==> src/rtl/uart_tx_arbiter.sv <==
// rtl/uart_tx_arbiter.sv - shares one UART transmitter between NREQ byte sources
//
// Each source owns a 1-deep holding register. One held byte at a time is
// granted, presented on tx_data and started with tx_start. The transmitter
// reports idle/busy on tx_finish (clk_uart domain, high = idle). That signal
// is synchronised into sys_clk, and both handshake phases are guarded by a
// watchdog.
//
// Optional feature: define ARB_ROUND_ROBIN_EN for round-robin selection.
// When it is undefined, selection is fixed priority (lowest index wins).
//
// Ports:
//   sys_clk      in   system clock
//   rst_n        in   asynchronous active-low reset
//   req_valid    in   [NREQ]    per-source byte offered
//   req_data     in   [8*NREQ]  per-source byte, source i on [8i+7:8i]
//   req_ready    out  [NREQ]    holding register i empty
//   tx_start     out  start strobe to the transmitter
//   tx_data      out  [8]       byte to the transmitter
//   tx_finish    in   transmitter idle (1) / sending (0), asynchronous
//   busy         out  arbiter not idle
//   grant_id     out  [2]       source being sent, valid while busy
//   timeout_err  out  sticky watchdog error, cleared only by reset

module uart_tx_arbiter #(
    parameter int NREQ          = 3,
    parameter int SYNC_STAGES   = 2,
    parameter int START_TIMEOUT = 4000,
    parameter int DONE_TIMEOUT  = 20000
) (
    input  logic                sys_clk,
    input  logic                rst_n,
    input  logic [NREQ-1:0]     req_valid,
    input  logic [8*NREQ-1:0]   req_data,
    output logic [NREQ-1:0]     req_ready,
    output logic                tx_start,
    output logic [7:0]          tx_data,
    input  logic                tx_finish,
    output logic                busy,
    output logic [1:0]          grant_id,
    output logic                timeout_err
);

    typedef enum logic [1:0] {
        ST_IDLE,
        ST_ARB,
        ST_START,
        ST_DONE
    } state_t;

    // The watchdog is tested in the cycle it would reach its limit, so each
    // phase lasts at most exactly the configured number of cycles.
    localparam logic [15:0] START_LIM = 16'(START_TIMEOUT - 1);
    localparam logic [15:0] DONE_LIM  = 16'(DONE_TIMEOUT - 1);

    state_t                 state;
    state_t                 state_next;
    logic [SYNC_STAGES-1:0] sync_q;
    logic                   fin_s;
    logic [NREQ-1:0]        full;
    logic [7:0]             hold [NREQ];
    logic [15:0]            wdog;
    logic [1:0]             win;
    logic                   do_grant;
    logic                   wdog_clr;
    logic                   wdog_inc;
    logic                   set_err;
    logic                   start_clr;

    // tx_finish synchroniser; resets to 1 so the transmitter is assumed idle.
    always_ff @(posedge sys_clk or negedge rst_n) begin
        if (!rst_n) begin
            sync_q <= '1;
        end else begin
            sync_q <= {sync_q[SYNC_STAGES-2:0], tx_finish};
        end
    end

    assign fin_s = sync_q[SYNC_STAGES-1];

`ifdef ARB_ROUND_ROBIN_EN
    logic [1:0] last_grant;

    // Starts at NREQ-1 so that source 0 is searched first after reset.
    always_ff @(posedge sys_clk or negedge rst_n) begin
        if (!rst_n) begin
            last_grant <= 2'(NREQ - 1);
        end else if (do_grant) begin
            last_grant <= win;
        end
    end

    // Search begins at the source after the previous winner, wrapping round.
    always_comb begin
        int   idx;
        logic found;
        win   = '0;
        found = 1'b0;
        idx   = 0;
        for (int k = 1; k <= NREQ; k++) begin
            idx = (int'(last_grant) + k) % NREQ;
            if (!found && full[idx]) begin
                win   = 2'(idx);
                found = 1'b1;
            end
        end
    end
`else
    // Scanning downwards lets the lowest full index overwrite the others.
    always_comb begin
        win = '0;
        for (int i = NREQ - 1; i >= 0; i--) begin
            if (full[i]) begin
                win = 2'(i);
            end
        end
    end
`endif

    always_ff @(posedge sys_clk or negedge rst_n) begin
        if (!rst_n) begin
            state <= ST_IDLE;
        end else begin
            state <= state_next;
        end
    end

    always_comb begin
        state_next = state;
        do_grant   = 1'b0;
        wdog_clr   = 1'b0;
        wdog_inc   = 1'b0;
        set_err    = 1'b0;
        start_clr  = 1'b0;
        case (state)
            ST_IDLE: begin
                if ((|full) && fin_s) begin
                    state_next = ST_ARB;
                end
            end
            ST_ARB: begin
                do_grant   = 1'b1;
                wdog_clr   = 1'b1;
                state_next = ST_START;
            end
            ST_START: begin
                if (!fin_s) begin
                    start_clr  = 1'b1;
                    wdog_clr   = 1'b1;
                    state_next = ST_DONE;
                end else if (wdog >= START_LIM) begin
                    // The byte is dropped; the queue moves on to the next one.
                    start_clr  = 1'b1;
                    set_err    = 1'b1;
                    state_next = ST_IDLE;
                end else begin
                    wdog_inc = 1'b1;
                end
            end
            ST_DONE: begin
                if (fin_s) begin
                    state_next = ST_IDLE;
                end else if (wdog >= DONE_LIM) begin
                    set_err    = 1'b1;
                    state_next = ST_IDLE;
                end else begin
                    wdog_inc = 1'b1;
                end
            end
            default: begin
                state_next = ST_IDLE;
            end
        endcase
    end

    always_ff @(posedge sys_clk or negedge rst_n) begin
        if (!rst_n) begin
            wdog        <= '0;
            tx_start    <= 1'b0;
            tx_data     <= 8'h00;
            grant_id    <= 2'd0;
            timeout_err <= 1'b0;
        end else begin
            if (wdog_clr) begin
                wdog <= '0;
            end else if (wdog_inc && (wdog != 16'hFFFF)) begin
                wdog <= wdog + 16'd1;
            end

            // tx_data and grant_id hold their value until the next grant,
            // which keeps the byte stable through the whole handshake.
            if (do_grant) begin
                tx_data  <= hold[win];
                grant_id <= win;
                tx_start <= 1'b1;
            end else if (start_clr) begin
                tx_start <= 1'b0;
            end

            if (set_err) begin
                timeout_err <= 1'b1;
            end
        end
    end

    // Capture and release never collide on one source: a full register is
    // not ready, so it cannot be refilled in the cycle it is granted.
    always_ff @(posedge sys_clk or negedge rst_n) begin
        if (!rst_n) begin
            full <= '0;
            for (int i = 0; i < NREQ; i++) begin
                hold[i] <= 8'h00;
            end
        end else begin
            for (int i = 0; i < NREQ; i++) begin
                if (req_valid[i] && !full[i]) begin
                    hold[i] <= req_data[8*i +: 8];
                    full[i] <= 1'b1;
                end else if (do_grant && (win == 2'(i))) begin
                    full[i] <= 1'b0;
                end
            end
        end
    end

    assign req_ready = ~full;
    assign busy      = (state != ST_IDLE);

endmodule

==> config.mk <==
export PLATFORM = asap7
export DESIGN_NAME = uart_tx_arbiter
export DESIGN_NICKNAME = d
export VERILOG_FILES = /design/src/rtl/uart_tx_arbiter.sv
export SDC_FILE = /design/constraint.sdc
export NUM_CORES = 1
export LEC_CHECK = 0
export ABC_AREA = 1
export ABC_CLOCK_PERIOD_IN_PS = 610
export BUFFER_PORTS_ARGS = -buffer_cell BUFx2_ASAP7_75t_R
export CELL_PAD_IN_SITES_DETAIL_PLACEMENT = 0
export CELL_PAD_IN_SITES_GLOBAL_PLACEMENT = 1
export CORE_UTILIZATION = 28
export CORNER = WC
export DETAILED_ROUTE_END_ITERATION = 12
export HOLD_SLACK_MARGIN = 10.0
export PLACE_DENSITY_LB_ADDON = 0.08
export SYNTH_ARGS = -nofsm -noshare
export SYNTH_HDL_FRONTEND = slang
export SYNTH_SLANG_ARGS = --single-unit
==> constraint.sdc <==
# times in ps, capacitances in fF
create_clock -name sys_clk -period 610 [get_ports sys_clk]
set_input_delay 0 -clock sys_clk [delete_from_list [all_inputs] [get_ports sys_clk]]
set_output_delay 0 -clock sys_clk [all_outputs]
set_load 1 [all_outputs]
==> impl_results.md, run 1 <==
- Outcome: completed
- Setup violations, final: 0
- Adder-cell share of the synthesized area: 0
- Slew margin rel.: 0.469
- Skew final: 5.72 ps
- CTS root buf: BUFx4
- Max-cap check violation count: 0
- Drt first pass iters: 4
- Tcrit/Tclk final: 0.811
- Final hold vios: 0
- Buffers added on ports: 45
- Largest net degree at the start of global routing: 36
- Xor/xnor share of the synthesized area: 0.0308
- Die height: 14.9 um
- Core Region: 164 um2
- Antenna cells: 0
- Peak supply drop: 1.87 mV
- Count leader, synth: DFFASRHQNx1
- Vias in the first global route: 3448
- Post-synthesis instance total: 322
- Pwr/cell area: 6530 nW/um2
- Total clock buffers created by CTS: 9
- Routed WL per cell: 1.56 um
- Post-Syn Area: 46.9 um2
- Ys async rst share: 1.00
- Htree depth: 3
- Rows: 47
- Final max-slew violation count: 0
- Placed insts: 513
- Total track usage: 0.0575
- Measured slew at the worst slew-check pin: 170 ps
- TritonCTS clock tree: done
- Post-synth top flop: DFFASRHQNx1
- Finished Layout Cells: 636
- Largest family of logic cells by synthesized area: simple AND/OR/NAND/NOR gates
- Syn_area_per_cell: 0.146 um2
- Fmax: 2020 MHz
- Worst path arrival time: 551 ps
- Initial core utilization: 0.286
- Post-synth top area share: 0.477
- First-pass GRT wire length: 1620 um
- Area grow syn2layout: 37.4%
- CP Max Fanout: 15
- Final core occ: 0.393
- Setup TNS: 0 ps
- DRC Markers: 0
- Top cells by area, synth: DFFASRHQNx1 (48%), AO21x1 (7.5%), NOR2x1 (6.5%), OAI21x1 (5.2%), NAND2x1 (4.9%)
- Die ar.: 223 um2
- Crit Path Class: flop to flop
- Clock latency at the later pin of the worst-skew pair: 91 ps
- Boundary Pins: 46
- Post-synth top area cell: DFFASRHQNx1
- Post-synthesis simple-gate area fraction: 0.237
- Seq/Total Area, Yosys: 0.477
- Final Worst Setup Slack: 115 ps
- Synth cell types: 24
- Post-synthesis compound-gate area fraction: 0.189
- Layout Cell Area excl Fill: 64.4 um2
- Iter 0 DRT Violations: 68
- Commonest cells in the synthesized netlist: DFFASRHQNx1 (59), INVx1 (45), AO21x1 (40), NOR2x1 (35), NAND2x1 (26)
- WL M3: 510 um
- Placed Area: 54.7 um2
- Detail Placement HPWL: 681 um
- Clock transition at path regs: 32 ps
- Clock sink total: 59
- Vias per cell: 5.43
- Crit end category: flop
- Routed wl M4: 34 um
- DR vias: 3453
- Hold WC Path Type: input port to flop
- Gp weighted congestion: 0.521
- Period minus WS final: 495 ps
- Number of synthesized register bits: 59
- Warnings from Yosys: 1
- Gr ovfl total: 0
- Hold Slack: 16.4 ps
- Nets: 567
- Place WS: 115 ps
- M2 wire length: 402 um
- RSZ-0062 raised after global routing: no
- Critical path required time: 666 ps
- Die Wd: 14.9 um
- Post-CTS setup repair buffer count: 0
- LEAKAGE: 634 nW
- Final WL: 991 um
- Startpoint Class: flop
- Final ANT Viol Nets: 0
- Clk buf depth: 2
- Tot Pwr: 0.421 mW
- Layout cell share with drive strength beyond 1: 0.402
## kinds of logic (layout without fill, tap and decap cells)
kind of cell	after synthesis	count (layout)
XOR/XNOR	9	9
AND/OR/NAND/NOR	112	112
flip-flops	59	59
buffers and inverters	56	218
other	1	59
AO/OA/AOI/OAI	85	85
## metal layers
| layer | GRT usage | up-vias | part of all wire |
|---|---|---|---|
| M7 | 0 | - | 0 |
| M6 | 0 | 0 | 0 |
| M5 | 0.0278 | 0 | 0.043 |
| M4 | 0.0179 | 35 | 0.034 |
| M3 | 0.118 | 70 | 0.51 |
| M2 | 0.117 | 1944 | 0.41 |
| M1 | - | 1404 | - |
## cell type report
cell class | count | area [um2]
Timing Repair Buffer | 155 | 11.4
Clock buffer | 13 | 1.65
Tie cell | 59 | 2.58
Sequential cell | 59 | 22.4
Tap cell | 94 | 2.74
Clock inverter | 3 | 0.219
Fill cell | 884 | 99.3
Multi-Input combinational cell | 206 | 21.4
Inverter | 47 | 2.08
## worst max-delay path: stages (launching register included)
cell	delay, ps
DFFASRHQNx1	138
NOR2x2	37
NAND2x1	32
NOR2x1	28
AOI21x1	38
NAND2x1	26
OAI21x1	21
BUFx3	83
NAND2x1	35
OAI21x1	17
## state kept, by name (all words and copies together), names as in the netlist
register     cells
hold            24
timeout_err      1
tx_data          8
full             3
tx_start         1
state            2
sync_q           2
grant_id         2
wdog            16
## what timing repair did
action / CTS / global route
setup endpoints to repair: 0 / 0
endpoints found under the hold margin: 63 / 6
hold buffers: 101 / 6
## power by group
part           internal (mW)  switching (mW)  leakage (nW)
Sequential             0.125          0.0266           132
Combinational         0.0956          0.0981           469
Clock                 0.0405          0.0339          32.2
## path summary, 6_finish.rpt
check                      slack (ps)         start  depth (start not counted)        end
max in group asynchronous         512         rst_n                          6  sync_q[0]
max reg2reg                       115       wdog[9]                          9   wdog[12]
min in group asynchronous          29         rst_n                          6   wdog[15]
min reg2reg                        69     sync_q[0]                          1  sync_q[1]
min                                16  req_data[14]                          5   hold[14]
max                               115       wdog[9]                          9   wdog[12]
## cells in the final DEF (no fill, tap or decap), types with 3 or more instances in the layout
cell type and instances:
TIEHIx1 59, OAI21x1 21, BUFx4 9, INVx3 3, AND3x1 13, NOR2x1 35
NAND3x1 3, NAND2x1 26, NAND2x2 12, OA21x2 11, AOI22x1 8, AOI21x1 4
NOR2x2 3, AND2x2 9, BUFx8 3, XOR2x2 8, OR3x1 10, BUFx2 152
AO21x1 40, DFFASRHQNx1 59, INVx1 45
Note: power is estimated with default switching activity, not from simulation.
==> run 2, diff against run 1 <==
--- a/config.mk
+++ b/config.mk
@@ -6,7 +6,7 @@
 export NUM_CORES = 1
 export LEC_CHECK = 0
 export ABC_AREA = 1
-export ABC_CLOCK_PERIOD_IN_PS = 610
+export ABC_CLOCK_PERIOD_IN_PS = 440
 export BUFFER_PORTS_ARGS = -buffer_cell BUFx2_ASAP7_75t_R
 export CELL_PAD_IN_SITES_DETAIL_PLACEMENT = 0
 export CELL_PAD_IN_SITES_GLOBAL_PLACEMENT = 1
==> constraint.sdc (replaced) <==
# times in ps, capacitances in fF
create_clock -name sys_clk -period 440 [get_ports sys_clk]
set_input_delay 0 -clock sys_clk [delete_from_list [all_inputs] [get_ports sys_clk]]
set_output_delay 0 -clock sys_clk [all_outputs]
set_load 1 [all_outputs]
==> impl_results.md, run 2 (synthesis results as in run 1) <==
- DRC Markers: 0 (unchanged)
- Final WL: 995 um (was 991 um)
- Clock transition at path regs: 32 ps (about the same)
- Gp weighted congestion: 0.522 (was 0.521)
- Crit Path Class: flop to flop (unchanged)
- Final hold vios: 0 (unchanged)
- Tot Pwr: 0.585 mW (was 0.421 mW)
- Peak supply drop: 2.10 mV (was 1.87 mV)
- Routed WL per cell: 1.53 um (was 1.56 um)
- Htree depth: 3 (unchanged)
- Drt first pass iters: 2 (was 4)
- Worst path arrival time: 475 ps (was 551 ps)
- Final ANT Viol Nets: 0 (unchanged)
- Outcome: completed (unchanged)
- Die Wd: 14.9 um (unchanged)
- Clock power share: 0.164 (was 0.177)
- Layout Cell Area excl Fill: 65.7 um2 (was 64.4 um2)
- Critical path required time: 497 ps (was 666 ps)
- Leading cell type in the layout, fill and taps excluded: BUFx2 (unchanged)
- Buf+Inv Stages, Crit Path: 2 (was 1)
- Initial core utilization: 0.286 (unchanged)
- Area grow syn2layout: 40.1% (was 37.4%)
- Worst path slowest cell: DFFASRHQNx1 (unchanged)
- DR vias: 3518 (was 3453)
- Clock latency at the later pin of the worst-skew pair: 90 ps (was 91 ps)
- Crit end category: flop (unchanged)
- Layout cell share with drive strength beyond 1: 0.423 (was 0.402)
- Fillers: 904 (was 884)
- Vias in the first global route: 3612 (was 3448)
- Hold Slack: 11.4 ps (was 16.4 ps)
- Hold WC Path Type: input port to asynchronous set/reset pin (was input port to flop)
- Top reg by flops: hold (unchanged)
- Vias per cell: 5.40 (was 5.43)
- Setup violations, final: 0 (unchanged)
- Power share of the combinational group: 0.489 (was 0.462)
- Worst-path cell chain: INVx2 > NOR2x1 > NAND2x1 > NOR2x1 > AOI21x1 > NAND2x2 > OAI21x1 > BUFx6f > NAND2x2 > OAI21x1 (was NOR2x2 > NAND2x1 > NOR2x1 > AOI21x1 > NAND2x1 > OAI21x1 > BUFx3 > NAND2x1 > OAI21x1)
- Buffers added on ports: 45 (unchanged)
- Rows: 47 (unchanged)
- First-pass GRT wire length: 1660 um (was 1620 um)
- Startpoint Class: flop (unchanged)
- Die height: 14.9 um (unchanged)
- Core Region: 164 um2 (unchanged)
- Boundary Pins: 46 (unchanged)
- Tcrit/Tclk final: 0.951 (was 0.811)
- Period minus WS final: 418 ps (was 495 ps)
- Clk buf depth: 2 (unchanged)
- Crit-path max cell delay: 120 ps (was 138 ps)
- Fmax: 2390 MHz (was 2020 MHz)
- Clock sink total: 59 (unchanged)
- Final Worst Setup Slack: 21.6 ps (was 115 ps)
- Seq pwr share: 0.347 (was 0.361)
- Detail Placement HPWL: 696 um (was 681 um)
- Placed Area: 56.1 um2 (was 54.7 um2)
- Die ar.: 223 um2 (unchanged)
- TritonCTS clock tree: done (unchanged)
- CP delay by family, top: flip-flops (was simple AND/OR/NAND/NOR gates)
- CP Max Fanout: 7 (was 15)
- Iter 0 DRT Violations: 33 (was 68)
- Place WS: 8.47 ps (was 115 ps)
- Max reg flops: 24 (unchanged)
- Total track usage: 0.0589 (was 0.0575)
- Largest net degree at the start of global routing: 42 (was 36)
- Final max-slew violation count: 0 (unchanged)
- LEAKAGE: 664 nW (was 634 nW)
- CTS root buf: BUFx4 (unchanged)
- Slew margin rel.: 0.520 (was 0.469)
- Max-cap check violation count: 0 (unchanged)
- P_int: 0.362 mW (was 0.261 mW)
- Largest registers: hold x24, wdog x16, tx_data x8 (unchanged)
- Measured slew at the worst slew-check pin: 153 ps (was 170 ps)
- Net Switching: 0.222 mW (was 0.159 mW)
- Total clock buffers created by CTS: 9 (unchanged)
- Gr ovfl total: 0 (unchanged)
- Most frequent cells in the layout: BUFx2 (167), DFFASRHQNx1 (59), TIEHIx1 (59) (was BUFx2 (152), DFFASRHQNx1 (59), TIEHIx1 (59))
- Routed wl M4: 50 um (was 34 um)
- Nets: 583 (was 567)
- Pwr/cell area: 8900 nW/um2 (was 6530 nW/um2)
- WL M3: 515 um (was 510 um)
- RSZ-0062 raised after global routing: no (unchanged)
- Antenna cells: 0 (unchanged)
- Skew final: 5.61 ps (was 5.72 ps)
- Sw frac: 0.380 (was 0.377)
- M2 wire length: 391 um (was 402 um)
==> run 2: cell count changes in the layout (fill, tap and decap cells not counted), sizes merged <==
cell	change
BUF	+16
==> run 2: per-stage QoR <==
step	std cells	util	setup TNS, ps
after floorplan	380	-	-87.2
after global placement	531	0.343	0
after detailed placement	531	0.343	0
after CTS	647	0.398	0
after global routing	652	0.401	0
final	652	0.401	0
==> run 2: path summary, 6_finish.rpt <==
path | startpoint | to | slack, ps | depth (start not counted)
max | wdog[8] | wdog[1] | 22 | 10
min | rst_n | wdog[15] | 11 | 5
max reg2reg | wdog[8] | wdog[1] | 22 | 10
min reg2reg | sync_q[0] | sync_q[1] | 69 | 1
max in group asynchronous | rst_n | sync_q[1] | 358 | 5
min in group sys_clk | req_data[15] | hold[15] | 16 | 5
==> run 2: cell type report <==
type / instances / area [um2] / area share
sequential: 59 / 22.4 / 0.341
inverter: 47 / 2.10 / 0.0320
clock buffer: 13 / 1.44 / 0.0220
clock inverter: 3 / 0.248 / 0.00378
multi-input combinational: 206 / 21.4 / 0.327
tie: 59 / 2.58 / 0.0393
timing repair buffer: 171 / 12.7 / 0.194
tap: 94 / 2.74 / 0.0417
==> run 2: power by group through the flow <==
| stage | Clock, mW | Sequential, mW | Combinational (mW) |
|---|---|---|---|
| 2_1_floorplan | 0 | 0.204 | 0.200 |
| 3_3_place_gp | 0 | 0.207 | 0.248 |
| 3_5_place_dp | 0 | 0.206 | 0.249 |
| 4_1_cts | 0.0989 | 0.203 | 0.288 |
| 5_1_grt | 0.103 | 0.206 | 0.306 |
| 6_report | 0.0958 | 0.203 | 0.286 |
==> run 2: tightest hold or removal path: stages <==
cell    delay [ps]
BUFx2           19
BUFx2           23
BUFx2           23
BUFx3           29
BUFx6f          56
==> run 2: per-layer routing <==
layer,track usage,vias up,part of all wire
M1,-,1436,-
M2,0.121,1933,0.39
M3,0.123,112,0.52
M4,0.0174,37,0.050
M5,0.0252,0,0.038
M6,0,0,0
M7,0,-,0
==> run 2: repair_timing <==
| action | 4_1_cts | 5_1_grt |
|---|---|---|
| setup buffers | 0 | 5 |
| endpoints found under the hold margin | 69 | 0 |
| endpoints found under the setup margin | 0 | 14 |
| hold buffers | 100 | 0 |
